<file path="config.mk">
export PLATFORM = asap7
export DESIGN_NAME = mem_access_unit
export DESIGN_NICKNAME = d
export VERILOG_FILES = /design/src/rtl/mem_access_unit.sv
export SDC_FILE = /design/constraint.sdc
export NUM_CORES = 1
export LEC_CHECK = 0
export ABC_AREA = 1
export ABC_CLOCK_PERIOD_IN_PS = 480
export BUFFER_PORTS_ARGS = -buffer_cell BUFx3_ASAP7_75t_R
export CORE_AREA = 3 3 15.7 20.9
export CORNER = WC
export DETAILED_ROUTE_END_ITERATION = 10
export DIE_AREA = 0 0 18.7 23.9
export GPL_ROUTABILITY_DRIVEN = 0
export PLACE_DENSITY = 0.8
export SYNTH_ARGS = -nofsm -noshare
export SYNTH_HDL_FRONTEND = slang
export SYNTH_SLANG_ARGS = --single-unit
</file>
<file path="constraint.sdc">
# times in ps, capacitances in fF
create_clock -name clock -period 480 [get_ports clock]
set_clock_uncertainty 10 [all_clocks]
set_input_delay 72 -clock clock [delete_from_list [all_inputs] [get_ports clock]]
set_output_delay 72 -clock clock [all_outputs]
set_load 0.5 [all_outputs]
</file>
<file path="src/rtl/mem_access_unit.sv">
// Memory-stage controller: turns EX/MEM load/store fields into a req/ack access
// on a multi-cycle data memory, stalling the pipeline front until it completes.
//
// state  | meaning
// S_IDLE | examine EX/MEM fields; launch an access, flag an error, or pass through
// S_WAIT | request held on the memory bus until memAck or timeout
// S_DONE | one-cycle completion; captured data moves to MEM/WB
module mem_access_unit #(
    parameter int TIMEOUT = 16
) (
    input  logic        clock,
    input  logic        reset_n,
    input  logic [31:0] inResult,
    input  logic [31:0] inReadRegister2,
    input  logic        inMemRead,
    input  logic        inMemWrite,
    output logic        stall,
    output logic        memReq,
    output logic        memWe,
    output logic [31:0] memAddr,
    output logic [31:0] memWdata,
    input  logic [31:0] memRdata,
    input  logic        memAck,
    output logic [31:0] outResult,
    output logic [31:0] outReadData,
    output logic        outMemRead,
    output logic [2:0]  errFlags
);

    typedef enum logic [1:0] {S_IDLE, S_WAIT, S_DONE} state_t;

    localparam logic [7:0] LAST_WAIT = 8'(TIMEOUT - 1);

    state_t      state;
    logic [7:0]  waitCount;
    logic [31:0] capData;
    logic        oneReq;
    logic        aligned;
    logic        accept;

    assign oneReq  = inMemRead ^ inMemWrite;
    assign aligned = (inResult[1:0] == 2'b00);
    assign accept  = (state == S_IDLE) && oneReq && aligned;
    // Gated by reset_n so the pipeline is never frozen while reset is held.
    assign stall   = reset_n && (accept || (state == S_WAIT));

    always_ff @(posedge clock or negedge reset_n) begin
        if (!reset_n) begin
            state       <= S_IDLE;
            waitCount   <= 8'd0;
            capData     <= 32'd0;
            memReq      <= 1'b0;
            memWe       <= 1'b0;
            memAddr     <= 32'd0;
            memWdata    <= 32'd0;
            outResult   <= 32'd0;
            outReadData <= 32'd0;
            outMemRead  <= 1'b0;
            errFlags    <= 3'b000;
        end else begin
            if (!stall) begin
                outResult   <= inResult;
                outMemRead  <= inMemRead;
                outReadData <= (state == S_DONE) ? capData : 32'd0;
            end
            case (state)
                S_IDLE: begin
                    if (inMemRead && inMemWrite) begin
                        errFlags[2] <= 1'b1;
                    end else if (oneReq && !aligned) begin
                        errFlags[0] <= 1'b1;
                    end else if (oneReq) begin
                        memReq    <= 1'b1;
                        memWe     <= inMemWrite;
                        memAddr   <= {inResult[31:2], 2'b00};
                        memWdata  <= inReadRegister2;
                        waitCount <= 8'd0;
                        state     <= S_WAIT;
                    end
                end
                S_WAIT: begin
                    // An ack on the last allowed cycle still wins over the timeout.
                    if (memAck) begin
                        capData <= memWe ? 32'd0 : memRdata;
                        memReq  <= 1'b0;
                        state   <= S_DONE;
                    end else if (waitCount == LAST_WAIT) begin
                        errFlags[1] <= 1'b1;
                        capData     <= 32'd0;
                        memReq      <= 1'b0;
                        state       <= S_DONE;
                    end else begin
                        waitCount <= waitCount + 8'd1;
                    end
                end
                S_DONE:  state <= S_IDLE;
                default: state <= S_IDLE;
            endcase
        end
    end

endmodule

</file>
# Yosys cells after proc, flatten, opt, wreduce, memory -nomap -nowiden
# Cells that the tools add are included.
# W data, S select, Z words.
op_classes:
  addsub: 1
  eq_ne: 9
  n_mux: 22
  bitwise: 4
  reduce_logical: 19
op_table:
  columns: ["op", "count"]
  rows:
  - ["$mux W32", 4]
  - ["$mux W8", 5]
  - ["$pmux W8 S2", 1]
  - ["$mux W2", 5]
  - ["$ne A2 B2 Y1 const B", 5]
  - ["$add A8 B1 Y8 const B", 1]
  - ["$eq A8 B4 Y1 const B", 1]
  - ["$reduce_and A4 Y1", 2]
  - ["$reduce_and A3 Y1", 2]
  - ["$reduce_and A6 Y1", 1]
  - ["$logic_and A1 B1 Y1", 5]
  - ["$mux W1", 5]
  - ["$reduce_and A5 Y1", 1]
  - ["$logic_not A2 Y1", 2]
  - ["$pmux W2 S2", 1]
  - ["$reduce_and A2 Y1", 2]
  - ["$reduce_bool A2 Y1", 2]
  - ["$ne A3 B2 Y1 const B", 1]
  - ["$not A1 Y1", 3]
  - ["$eq A2 B1 Y1 const B", 1]
  - ["$eq A2 B2 Y1 const B", 1]
  - ["$pmux W1 S2", 1]
  - ["$logic_not A1 Y1", 1]
  - ["$logic_or A1 B1 Y1", 1]
  - ["$xor A1 B1 Y1", 1]
totals:
  register_bits: 174
  input_bits: 101
  output_inout_bits: 135
  elab_cells: 68

# Longest topological paths before layout
# Gate-level depths: netlist of the first run.
logic_depth:
  word_depth: 6
  depth_mapped: 9
  mapped_depth_nobuf: 7

# Worst setup path after synthesis of the first run
# Ideal clock, no wire load.
synth_timing:
  kind: "reg2reg"
  startpoint: "register state[1]"
  endpoint: "register outMemRead"
  setup_time_ps: 36.4
  t_arrival_ps: 357.6
  t_required_ps: 433.6
  setup_slack_ps: 76.0
  path_stages_with_launch: 7
  path_buffers: 1
  synth_period_minus_slack_ps: 404.0
  cell_sequence: "DFFASRHQNx1 NAND2x1 INVx1 AOI21x1 BUFx2 OAI21x1 NAND2x1"
synth_via:
  elab_chain_cells: 5
  elab_cells_between_ends: 6
  cone_classes: "1 x eq/ne; 5 x reduce/logical"
synth_lines:
  columns: ["element", "line", "source"]
  rows:
  - ["start: declaration", "34", "state_t state;"]
  - ["start signal: assignment", "49", "state <= S_IDLE;"]
  - ["start signal: assignment", "78", "state <= S_WAIT;"]
  - ["start signal: assignment", "86", "state <= S_DONE;"]
  - ["$logic_not A2 Y1", "43", "assign accept = (state == S_IDLE) && oneReq && aligned;"]
  - ["$logic_and A1 B1 Y1 (2 in a row)", "43", null]
  - ["$logic_or A1 B1 Y1 (*)", "45", "assign stall = reset_n && (accept || (state == S_WAIT));"]
  - ["$logic_and A1 B1 Y1 (*)", "45", null]
  - ["end signal: assignment", "63", "outMemRead <= inMemRead;"]
  - ["end: declaration", "26", "output logic outMemRead,"]
# Mark *: on every way between the ends. The rest lies on a longest branch, timed or not.
# A chain may end at the register's enable or synchronous reset.

# Worst setup path in the final report of the first run
layout_timing:
  startpoint: "register state[1]"
  endpoint: "output port stall"
layout_via:
  elab_chain_cells: 5
  elab_cells_between_ends: 6
  cone_classes: "1 x eq/ne; 5 x reduce/logical"
layout_lines:
  columns: ["element", "line", "source"]
  rows:
  - ["$logic_not A2 Y1", "43", null]
  - ["$logic_and A1 B1 Y1 (2 in a row)", "43", null]
  - ["$logic_or A1 B1 Y1 (*)", "45", null]
  - ["$logic_and A1 B1 Y1 (*)", "45", null]
  - ["end: declaration", "17", "output logic stall,"]
# Marked as above.

==> flow_metrics.tcl, run 1 <==
set metrics [dict create \
    routed_via_density 6.122 \
    number_of_hold_violations_in_the_final_report 0 \
    synth-seq-area-share_pct 55.54 \
    global_route.usage.total_pct 8.876 \
    detailroute.via_count 9361 \
    drv_slew 0 \
    synth_seq_cells 174 \
    p_leak_nw 1728 \
    synth_flop_cell "DFFASRHQNx1_ASAP7_75t_R" \
    worstMarginPinSlew_ps 250.4 \
    worstSetupPathType "flop to output pin" \
    wl_per_cell_um 2.118 \
    yosysWarnings 1 \
    layout_min_cycle_time_ps 457.6 \
    cpMaxStageDelayCell "DFFASRHQNx1_ASAP7_75t_R" \
    setup_tns_ps 0 \
    syn-cell-area_um2 118.8 \
    initial_utilization_pct 53.55 \
    hold_path.class "primary input to flop" \
    die_area_um2 446.9 \
    tritoncts.num_buffers 17 \
    required_time_worst_endpoint_ps 398 \
    critical_path_peak_fanout 3 \
    synth_async_sr_flop_share_pct 100.0 \
    antenna_fix_cells 0 \
    synth_cell_type_count 25 \
    timing.final.ws_setup_ps 22.39 \
    synth_top_cell_by_area "DFFASRHQNx1_ASAP7_75t_R" \
    cts.repair.resized 0 \
    ios 236 \
    dp_worst_setup_slack_ps 31.89 \
    synth_top_area_share_pct 55.54 \
    clk_pin_slew_worst_setup_hold_paths_ps 25 \
    wire_length_of_the_first_global_routing_pass_mm 5.005 \
    synth.most_common_cell "INVx1_ASAP7_75t_R" \
    synthCells 819 \
    floorplan.die.height_um 23.90 \
    final.period_utilization_pct 95.34 \
    drc 0 \
    fp.dieW_um 18.70 \
    synthesized_area_divided_by_synthesized_cell_count_um2 0.1450 \
    floorplan.core_area_um2 221.8 \
    std_cell_rows 65 \
    vdd_drop_max_mv 2.637 \
    drv.max_cap_violation_count 0 \
    htree_num_levels 4 \
    gr-total-overflow 0 \
    ctsLongestPathBuffers 2 \
    power_density_nw_per_um2 5999 \
    status "finished clean" \
    cp-start-kind "flop" \
    detailedRoute.firstIterationViolations 186 \
    synth_commonest_cells "INVx1_ASAP7_75t_R, DFFASRHQNx1_ASAP7_75t_R, OAI21x1_ASAP7_75t_R, NAND2x1_ASAP7_75t_R, AND2x2_ASAP7_75t_R" \
    fmax_ghz 2.185 \
    critical-path-max-stage-delay_ps 103 \
    setup_viol 0 \
    grt_start_max_net_pins 85 \
    finish.net_count 1489 \
    ant_nets 0 \
    final_core_utilization_pct 74.95 \
    cts.sinks 174 \
    first_pass_iters 4 \
    clock_latency_ps 125 \
    rsz0062_at_grt "no" \
    first_global_vias 9020 \
    area_growth_syn_to_layout_pct 39.96 \
    crit_chain "AND2x2 > NAND3x1 > AOI21x1 > BUFx3" \
    max-slew-margin-rel_pct 21.76 \
    tritoncts "built" \
    cp.arrival_ps 376 \
    postRouteWirelength_mm 3.239 \
    yosys-top-cells-area "DFFASRHQNx1_ASAP7_75t_R, OAI21x1_ASAP7_75t_R, INVx1_ASAP7_75t_R" \
    drive_gt1_share_pct 38.31 \
    clockRootBuffer "BUFx4_ASAP7_75t_R" \
    worst_setup_end_kind "output pin" \
    io_buffers 233 \
    hpwl_mm 2.351 \
]
## layer usage
layer | routed length, um | vias up | global-route usage [%] | part of all wire (%)
M7 | 0 | - | 0 | 0
M3 | 1508 | 701 | 17.37 | 47
M6 | 0 | 0 | 0 | 0
M1 | - | 3485 | - | -
M5 | 194 | 2 | 3.249 | 6.0
M2 | 945 | 5045 | 16.19 | 29
M4 | 591 | 128 | 6.976 | 18
## path summary, 6_finish.rpt
check	end	cells after the start	from	slack, ps
worst max-delay path	stall	4	state[1]$_DFFE_PN0P_	22
worst min-delay path	capData[5]$_DFFE_PN0P_	5	memRdata[5]	7
worst max register to register	memAddr[27]$_DFFE_PN0P_	6	state[1]$_DFFE_PN0P_	27
worst min register to register	capData[10]$_DFFE_PN0P_	1	capData[10]$_DFFE_PN0P_	71
max in group asynchronous	memAddr[18]$_DFFE_PN0P_	5	reset_n	191
min in group asynchronous	outReadData[26]$_DFFE_PN0N_	4	reset_n	20
## cell families after synthesis
group | after synthesis | share of synthesized area, %
flops | 174 | 55.54
xor+xnor | 4 | 0.5525
simple gates | 227 | 17.47
other cells | 2 | 0.07366
buf+inv | 228 | 9.908
compound gates | 184 | 16.45
## final cells by class
cell class | instances | area [um^2]
Clock buffer | 22 | 4.199
Clock inverter | 8 | 0.6853
Fill cell | 1064 | 55.55
Inverter | 180 | 8.019
Multi-Input combinational cell | 415 | 40.94
Sequential cell | 174 | 65.96
Tap cell | 130 | 3.791
Tie cell | 176 | 7.698
Timing Repair Buffer | 424 | 34.92
## worst max-delay path: cells and delay by family (launching register included)
kind                   cells  cell delay (ps)
DFF                        1              103
and+or+nand+nor            2               85
buffers and inverters      1               37
AOI/OAI and AO/OA          1               25
## repair_timing
action / CTS / global route
hold buffers: 167 / 1
setup buffers: 1 / 0
endpoints found under the setup margin: 1 / 0
endpoints found under the hold margin: 142 / 1
## power by group
group	switching [mW]	internal, mW
registers	0.0355	0.369
clock network	0.124	0.147
logic	0.148	0.172
total	0.307	0.688
## through the flow
stage	std cells	instance area [um^2]	power, mW	hold slack, ps
2_1_floorplan	993	126.4	0.5880	33.75
3_3_place_gp	1330	149.0	0.7074	65.15
3_5_place_dp	1330	149.0	0.7120	65.03
4_1_cts	1528	166.1	0.9980	0.2079
5_1_grt	1529	166.2	1.032	0.3790
6_report	1529	166.2	0.9971	6.610
## state kept, by name, summed over array words and instances (netlist names)
register / count
memWdata: 32
state: 2
outResult: 32
capData: 32
waitCount: 8
outReadData: 32
outMemRead: 1
memAddr: 30
memWe: 1
memReq: 1
errFlags: 3
## cell usage in the layout (no fill, tap or decap)
cell type,n
AO21x1_ASAP7_75t_R,67
DFFASRHQNx1_ASAP7_75t_R,174
TIELOx1_ASAP7_75t_R,2
BUFx3_ASAP7_75t_R,235
NOR2x1_ASAP7_75t_R,8
BUFx6f_ASAP7_75t_R,6
AND2x2_ASAP7_75t_R,70
INVx5_ASAP7_75t_R,2
NAND2x2_ASAP7_75t_R,1
TIEHIx1_ASAP7_75t_R,174
OR4x1_ASAP7_75t_R,32
NAND2x1_ASAP7_75t_R,75
BUFx10_ASAP7_75t_R,18
OAI21x1_ASAP7_75t_R,106
INVx4_ASAP7_75t_R,3
NAND3x1_ASAP7_75t_R,5
BUFx2_ASAP7_75t_R,182
OR3x1_ASAP7_75t_R,32
INVx1_ASAP7_75t_R,173
INVx3_ASAP7_75t_R,6
INVx2_ASAP7_75t_R,4
BUFx8_ASAP7_75t_R,3
AND3x1_ASAP7_75t_R,3
BUFx5_ASAP7_75t_R,1
AOI21x1_ASAP7_75t_R,10
OAI22x1_ASAP7_75t_R,1
BUFx4_ASAP7_75t_R,1
XNOR2x2_ASAP7_75t_R,1
XOR2x1_ASAP7_75t_R,1
OR2x2_ASAP7_75t_R,1
XOR2x2_ASAP7_75t_R,2
Power figures use the tool's default switching activity.
==> run 2, diff against run 1 <==
==> config.mk (replaced) <==
export PLATFORM = asap7
export DESIGN_NAME = mem_access_unit
export DESIGN_NICKNAME = d
export VERILOG_FILES = /design/src/rtl/mem_access_unit.sv
export SDC_FILE = /design/constraint.sdc
export NUM_CORES = 1
export LEC_CHECK = 0
export ABC_CLOCK_PERIOD_IN_PS = 480
export BUFFER_PORTS_ARGS = -buffer_cell BUFx3_ASAP7_75t_R
export CELL_PAD_IN_SITES_DETAIL_PLACEMENT = 1
export CELL_PAD_IN_SITES_GLOBAL_PLACEMENT = 1
export CORE_AREA = 3 3 19.5 26.2
export CORNER = WC
export DETAILED_ROUTE_END_ITERATION = 10
export DIE_AREA = 0 0 22.5 29.2
export GPL_ROUTABILITY_DRIVEN = 0
export PLACE_DENSITY_LB_ADDON = 0.1
export SYNTH_ARGS = -nofsm -noshare
export SYNTH_HDL_FRONTEND = slang
export SYNTH_SLANG_ARGS = --single-unit
==> flow_metrics.tcl, run 2 <==
set metrics [dict create \
    finish.instance_area_um2 161.4 \
    power_density_nw_per_um2 6851 \
    io_buffers 233 \
    synth_async_sr_flop_share_pct 100.0 \
    power.share.clock_pct 32.7 \
    clk_pin_slew_worst_setup_hold_paths_ps 20 \
    p_leak_nw 1669 \
    setup_tns_ps 0 \
    power_switching_mw 0.3340 \
    global_route.usage.total_pct 6.271 \
    worstMarginPinSlew_ps 213.3 \
    worst_setup_end_kind "output pin" \
    finish.net_count 1394 \
    fp.dieW_um 22.50 \
    area_growth_syn_to_layout_pct 43.73 \
    floorplan.die.height_um 29.20 \
    gr-total-overflow 0 \
    critical_path_peak_fanout 3 \
    drv_slew 0 \
    required_time_worst_endpoint_ps 398 \
    synth-seq-area-share_pct 58.74 \
    ant_nets 0 \
    comb_power_share_pct 28.1 \
    hold_path.class "primary input to flop" \
    hpwl_mm 2.483 \
    layout_min_cycle_time_ps 452.3 \
    number_of_hold_violations_in_the_final_report 0 \
    vdd_drop_max_mv 2.897 \
    synth_cell_type_count 30 \
    fmax_ghz 2.211 \
    synth_flop_cell "DFFASRHQNx1_ASAP7_75t_R" \
    worstSetupPathType "flop to output pin" \
    timing.final.ws_setup_ps 27.67 \
    ios 236 \
    synthCells 746 \
    drive_gt1_share_pct 37.37 \
    yosys-top-cells-area "DFFASRHQNx1_ASAP7_75t_R, AO21x1_ASAP7_75t_R, INVx1_ASAP7_75t_R" \
    p_seq_share_pct 39.2 \
    clock_latency_ps 116 \
    htree_num_levels 4 \
    postRouteWirelength_mm 3.421 \
    commonest_non_fill_non_tap_cell_in_the_layout "BUFx3_ASAP7_75t_R" \
    cp-start-kind "flop" \
    cts.sinks 174 \
    m2Wirelength_mm 1.304 \
    syn-cell-area_um2 112.3 \
    first_pass_iters 4 \
    tritoncts.num_buffers 17 \
    layout.filler_cells 2428 \
    r2r_cells 6 \
    yosysWarnings 1 \
    mostFrequentLayoutCells "BUFx3_ASAP7_75t_R, INVx1_ASAP7_75t_R, DFFASRHQNx1_ASAP7_75t_R, TIEHIx1_ASAP7_75t_R, BUFx2_ASAP7_75t_R" \
    first_global_vias 8613 \
    wire_length_of_the_first_global_routing_pass_mm 5.154 \
    drv.max_cap_violation_count 0 \
    m4_length_um 436 \
    synth_commonest_cells "INVx1_ASAP7_75t_R, DFFASRHQNx1_ASAP7_75t_R, AO21x1_ASAP7_75t_R, NOR2x1_ASAP7_75t_R, OA211x2_ASAP7_75t_R" \
    max-slew-margin-rel_pct 33.34 \
    detailroute.via_count 8654 \
    synth_top_area_share_pct 58.74 \
    antenna_fix_cells 0 \
    final_core_utilization_pct 42.70 \
    grt_start_max_net_pins 59 \
    synth_top_cell_by_area "DFFASRHQNx1_ASAP7_75t_R" \
    wl_per_cell_um 2.318 \
    internal_power_mw 0.7701 \
    setup_viol 0 \
    synthesized_area_divided_by_synthesized_cell_count_um2 0.1505 \
    detailedRoute.firstIterationViolations 167 \
    rsz0062_at_grt "no" \
    status "finished clean" \
    clockRootBuffer "BUFx8_ASAP7_75t_R" \
    std_cell_rows 85 \
    hold_path_depth 3 \
    routed_via_density 5.863 \
    ctsLongestPathBuffers 2 \
    floorplan.core_area_um2 378.0 \
    final.period_utilization_pct 94.23 \
    drc 0 \
    synth.most_common_cell "INVx1_ASAP7_75t_R" \
    die_area_um2 657.0 \
    swShare_pct 30.21 \
    initial_utilization_pct 29.71 \
    dpl_cell_area_um2 143.8 \
    tritoncts "built" \
    dp_worst_setup_slack_ps 24.72 \
    m3RoutedLength_mm 1.479 \
    synth_seq_cells 174 \
    cp.arrival_ps 370 \
]
-- run 2: per-layer routing --
metal  part of all wire (%)  global-route usage [%]  up-vias
M1                        -                       -     3316
M6                        0                       0        0
M4                       13                   4.050      124
M2                       38                   12.99     4813
M7                        0                       0        -
M3                       43                   11.31      401
M5                      5.9                   2.652        0
-- run 2: power by group through the flow --
stage | clock, mW | combinational [mW] | sequential, mW
after floorplan | 0 | 0.171 | 0.435
after global placement | 0 | 0.299 | 0.439
after detailed placement | 0 | 0.300 | 0.439
after CTS | 0.370 | 0.318 | 0.434
after global routing | 0.382 | 0.335 | 0.439
final | 0.362 | 0.310 | 0.433
-- run 2: final timing paths --
check,start,end,slack (ps)
worst max-delay path,state[1]$_DFFE_PN0P_,stall,28
worst max register to register,state[0]$_DFFE_PN0P_,capData[8]$_DFFE_PN0P_,30
max in group asynchronous,reset_n,memWdata[1]$_DFFE_PN0P_,254
worst min-delay path,inResult[28],outResult[28]$_DFFE_PN0N_,4
min in group asynchronous,reset_n,waitCount[5]$_DFFE_PN0P_,32
worst min register to register,capData[23]$_DFFE_PN0P_,outReadData[23]$_DFFE_PN0N_,64
-- run 2: cell families (layout without fill, tap and decap cells) --
group / Yosys count / after routing / share of synthesized area (%)
AO/OA/AOI/OAI: 210 / 210 / 19.62
other: 2 / 176 / 0.07790
flip-flops: 174 / 174 / 58.74
buffers and inverters: 233 / 619 / 11.02
XOR/XNOR: 1 / 1 / 0.1428
AND/OR/NAND/NOR: 126 / 126 / 10.40
-- run 2: area by class of cell --
| cell class | instances | area, um^2 | area share (%) |
|---|---|---|---|
| clock buffers | 21 | 5.963 | 3.695 |
| clock inverters | 11 | 0.9914 | 0.6143 |
| inverters | 180 | 7.917 | 4.905 |
| multi-input cells | 337 | 33.94 | 21.03 |
| flip-flops and latches | 174 | 65.96 | 40.87 |
| well taps | 170 | 4.957 | 3.071 |
| tie cells | 176 | 7.698 | 4.770 |
| repair buffers | 407 | 33.97 | 21.05 |
-- run 2: what timing repair did --
action,4_1_cts,5_1_grt
setup endpoints to repair,1,1
hold buffers,132,8
endpoints found under the hold margin,158,9
setup buffers,5,1
pin swaps,0,1
resized for setup,3,0
-- run 2: critical path, cell delays in order, from the launching register on --
cell	delay [ps]
DFFASRHQNx1_ASAP7_75t_R	100
BUFx3_ASAP7_75t_R	41
AND2x4_ASAP7_75t_R	31
OAI21x1_ASAP7_75t_R	33
INVx1_ASAP7_75t_R	20
BUFx3_ASAP7_75t_R	30
-- run 2: stage by stage --
step	hold WS (ps)	power [mW]	std cells
3_5_place_dp	70.68	0.7393	1299
6_report	4.083	1.106	1476
4_1_cts	0.003428	1.123	1468
2_1_floorplan	33.75	0.6061	920
5_1_grt	0.09560	1.156	1476
3_3_place_gp	72.21	0.7377	1299
==> run 3, diff against run 2 <==
--- a/config.mk
+++ b/config.mk
@@ -5,14 +5,16 @@
 export SDC_FILE = /design/constraint.sdc
 export NUM_CORES = 1
 export LEC_CHECK = 0
+export ABC_AREA = 1
 export ABC_CLOCK_PERIOD_IN_PS = 480
 export BUFFER_PORTS_ARGS = -buffer_cell BUFx3_ASAP7_75t_R
 export CELL_PAD_IN_SITES_DETAIL_PLACEMENT = 1
 export CELL_PAD_IN_SITES_GLOBAL_PLACEMENT = 1
-export CORE_AREA = 3 3 19.5 26.2
+export CORE_AREA = 3 3 20 26.9
 export CORNER = WC
+export CTS_CLUSTER_DIAMETER = 10
 export DETAILED_ROUTE_END_ITERATION = 10
-export DIE_AREA = 0 0 22.5 29.2
+export DIE_AREA = 0 0 23 29.9
 export GPL_ROUTABILITY_DRIVEN = 0
 export PLACE_DENSITY_LB_ADDON = 0.1
 export SYNTH_ARGS = -nofsm -noshare
==> flow_metrics.tcl, run 3 (synthesis results as in run 1) <==
set metrics [dict create \
    worst_setup_end_kind "flop" \
    tritoncts "built" \
    detailedRoute.firstIterationViolations 207 \
    floorplan.core_area_um2 398.3 \
    total_power_mw 1.103 \
    final_core_utilization_pct 43.25 \
    worstSetupPathType "flop to flop" \
    m2Wirelength_mm 1.324 \
    timing.hold.ws_ps 5.496 \
    cp_top_family "buffers and inverters" \
    global_route.usage.total_pct 6.442 \
    std_cell_rows 87 \
    p_leak_nw 1834 \
    clk_pin_slew_worst_setup_hold_paths_ps 20 \
    first_pass_iters 4 \
    worst-path-buf-inv 5 \
    setup_viol 0 \
    drive_gt1_share_pct 39.44 \
    layout_min_cycle_time_ps 462.3 \
    gr-total-overflow 0 \
    ios 236 \
    wire_length_of_the_first_global_routing_pass_mm 5.478 \
    required_time_worst_endpoint_ps 546 \
    cpMaxStageDelayCell "DFFASRHQNx1_ASAP7_75t_R" \
    critical-path-max-stage-delay_ps 104 \
    status "finished clean" \
    fmax_ghz 2.163 \
    hpwl_mm 2.663 \
    m3RoutedLength_mm 1.633 \
    antenna_fix_cells 0 \
    tritoncts.num_buffers 17 \
    clockRootBuffer "BUFx8_ASAP7_75t_R" \
    max-slew-margin-rel_pct 13.83 \
    ant_nets 0 \
    detailroute.via_count 9090 \
    rsz0062_at_grt "no" \
    drv.max_cap_violation_count 0 \
    vdd_drop_max_mv 2.346 \
    io_buffers 233 \
    power_density_nw_per_um2 6405 \
    worstMarginPinSlew_ps 275.7 \
    hold_path.class "primary input to async pin" \
    finish.net_count 1513 \
    drc 0 \
    timing.final.ws_setup_ps 17.72 \
    clock_latency_ps 114 \
    routed_via_density 5.685 \
    first_global_vias 9049 \
    number_of_hold_violations_in_the_final_report 0 \
    area_growth_syn_to_layout_pct 45.06 \
    drv_slew 0 \
    commonest_non_fill_non_tap_cell_in_the_layout "BUFx3_ASAP7_75t_R" \
    initial_utilization_pct 29.82 \
    crit_chain "BUFx2 > BUFx2 > BUFx2 > BUFx2 > BUFx2 > OR3x1 > OAI21x1" \
    cts.sinks 174 \
    htree_num_levels 4 \
    grt_start_max_net_pins 73 \
    mostFrequentLayoutCells "BUFx3_ASAP7_75t_R, BUFx2_ASAP7_75t_R, INVx1_ASAP7_75t_R" \
    critical_path_peak_fanout 32 \
    final.period_utilization_pct 96.31 \
    cp-start-kind "flop" \
    m4_length_um 523 \
    floorplan.die.height_um 29.90 \
    wl_per_cell_um 2.282 \
    die_area_um2 687.7 \
    dp_worst_setup_slack_ps 55.20 \
    cp.arrival_ps 528 \
    postRouteWirelength_mm 3.649 \
    setup_tns_ps 0 \
    fp.dieW_um 23 \
    ctsLongestPathBuffers 2 \
    worst_path_most_repeated_cell "BUFx2_ASAP7_75t_R" \
]
-- run 3: where the power goes --
group / internal (mW) / total, mW / switching [mW]
logic: 0.177 / 0.326 / 0.148
clock network: 0.227 / 0.374 / 0.147
registers: 0.369 / 0.404 / 0.0338
-- run 3: cell type report --
cell class	instances	area [um^2]
multi-input combinational	415	41.19
clock buffer	23	6.313
sequential	174	65.96
timing repair buffer	448	37.14
clock inverter	9	0.9040
fill	2603	226.0
tie	176	7.698
tap	174	5.074
inverter	180	7.990
-- run 3: final timing paths --
kind	startpoint	end	slack [ps]	cells after the start
min in group clock	inResult[6]	memAddr[6]$_DFFE_PN0P_	6	3
max in group asynchronous	reset_n	memWdata[17]$_DFFE_PN0P_	228	4
min reg2reg	capData[8]$_DFFE_PN0P_	capData[8]$_DFFE_PN0P_	71	1
max	state[1]$_DFFE_PN0P_	outReadData[10]$_DFFE_PN0N_	18	7
max reg2reg	state[1]$_DFFE_PN0P_	outReadData[10]$_DFFE_PN0N_	18	7
min	reset_n	outReadData[13]$_DFFE_PN0N_	5	3
-- run 3: worst register-to-register path, stage delays in order (launching register included) --
cell                     delay [ps]
DFFASRHQNx1_ASAP7_75t_R         104
BUFx2_ASAP7_75t_R                42
BUFx2_ASAP7_75t_R                28
BUFx2_ASAP7_75t_R                27
BUFx2_ASAP7_75t_R                27
BUFx2_ASAP7_75t_R                80
OR3x1_ASAP7_75t_R                90
OAI21x1_ASAP7_75t_R              16
-- run 3: timing repair --
item                       CTS  global route
resized for setup            4             0
hold buffers               176             2
gates cloned                 0             0
hold endpoints to repair   138             2
pin swaps                    1             3
setup endpoints to repair    1            33
setup buffers                7             4
-- run 3: layer usage --
metal,GRT usage [%],share of wire (%)
M2,12.55,36
M3,11.95,45
M4,5.099,14
M5,2.221,4.6
M6,0,0
M7,0,0
-- run 3: stage by stage --
| step | cells | area [um^2] |
|---|---|---|
| finish | 1599 | 172.3 |
| detailed placement | 1379 | 151.0 |
| global placement | 1379 | 151.0 |
| CTS | 1594 | 171.9 |
| floorplan | 993 | 126.4 |
| global route | 1599 | 172.3 |
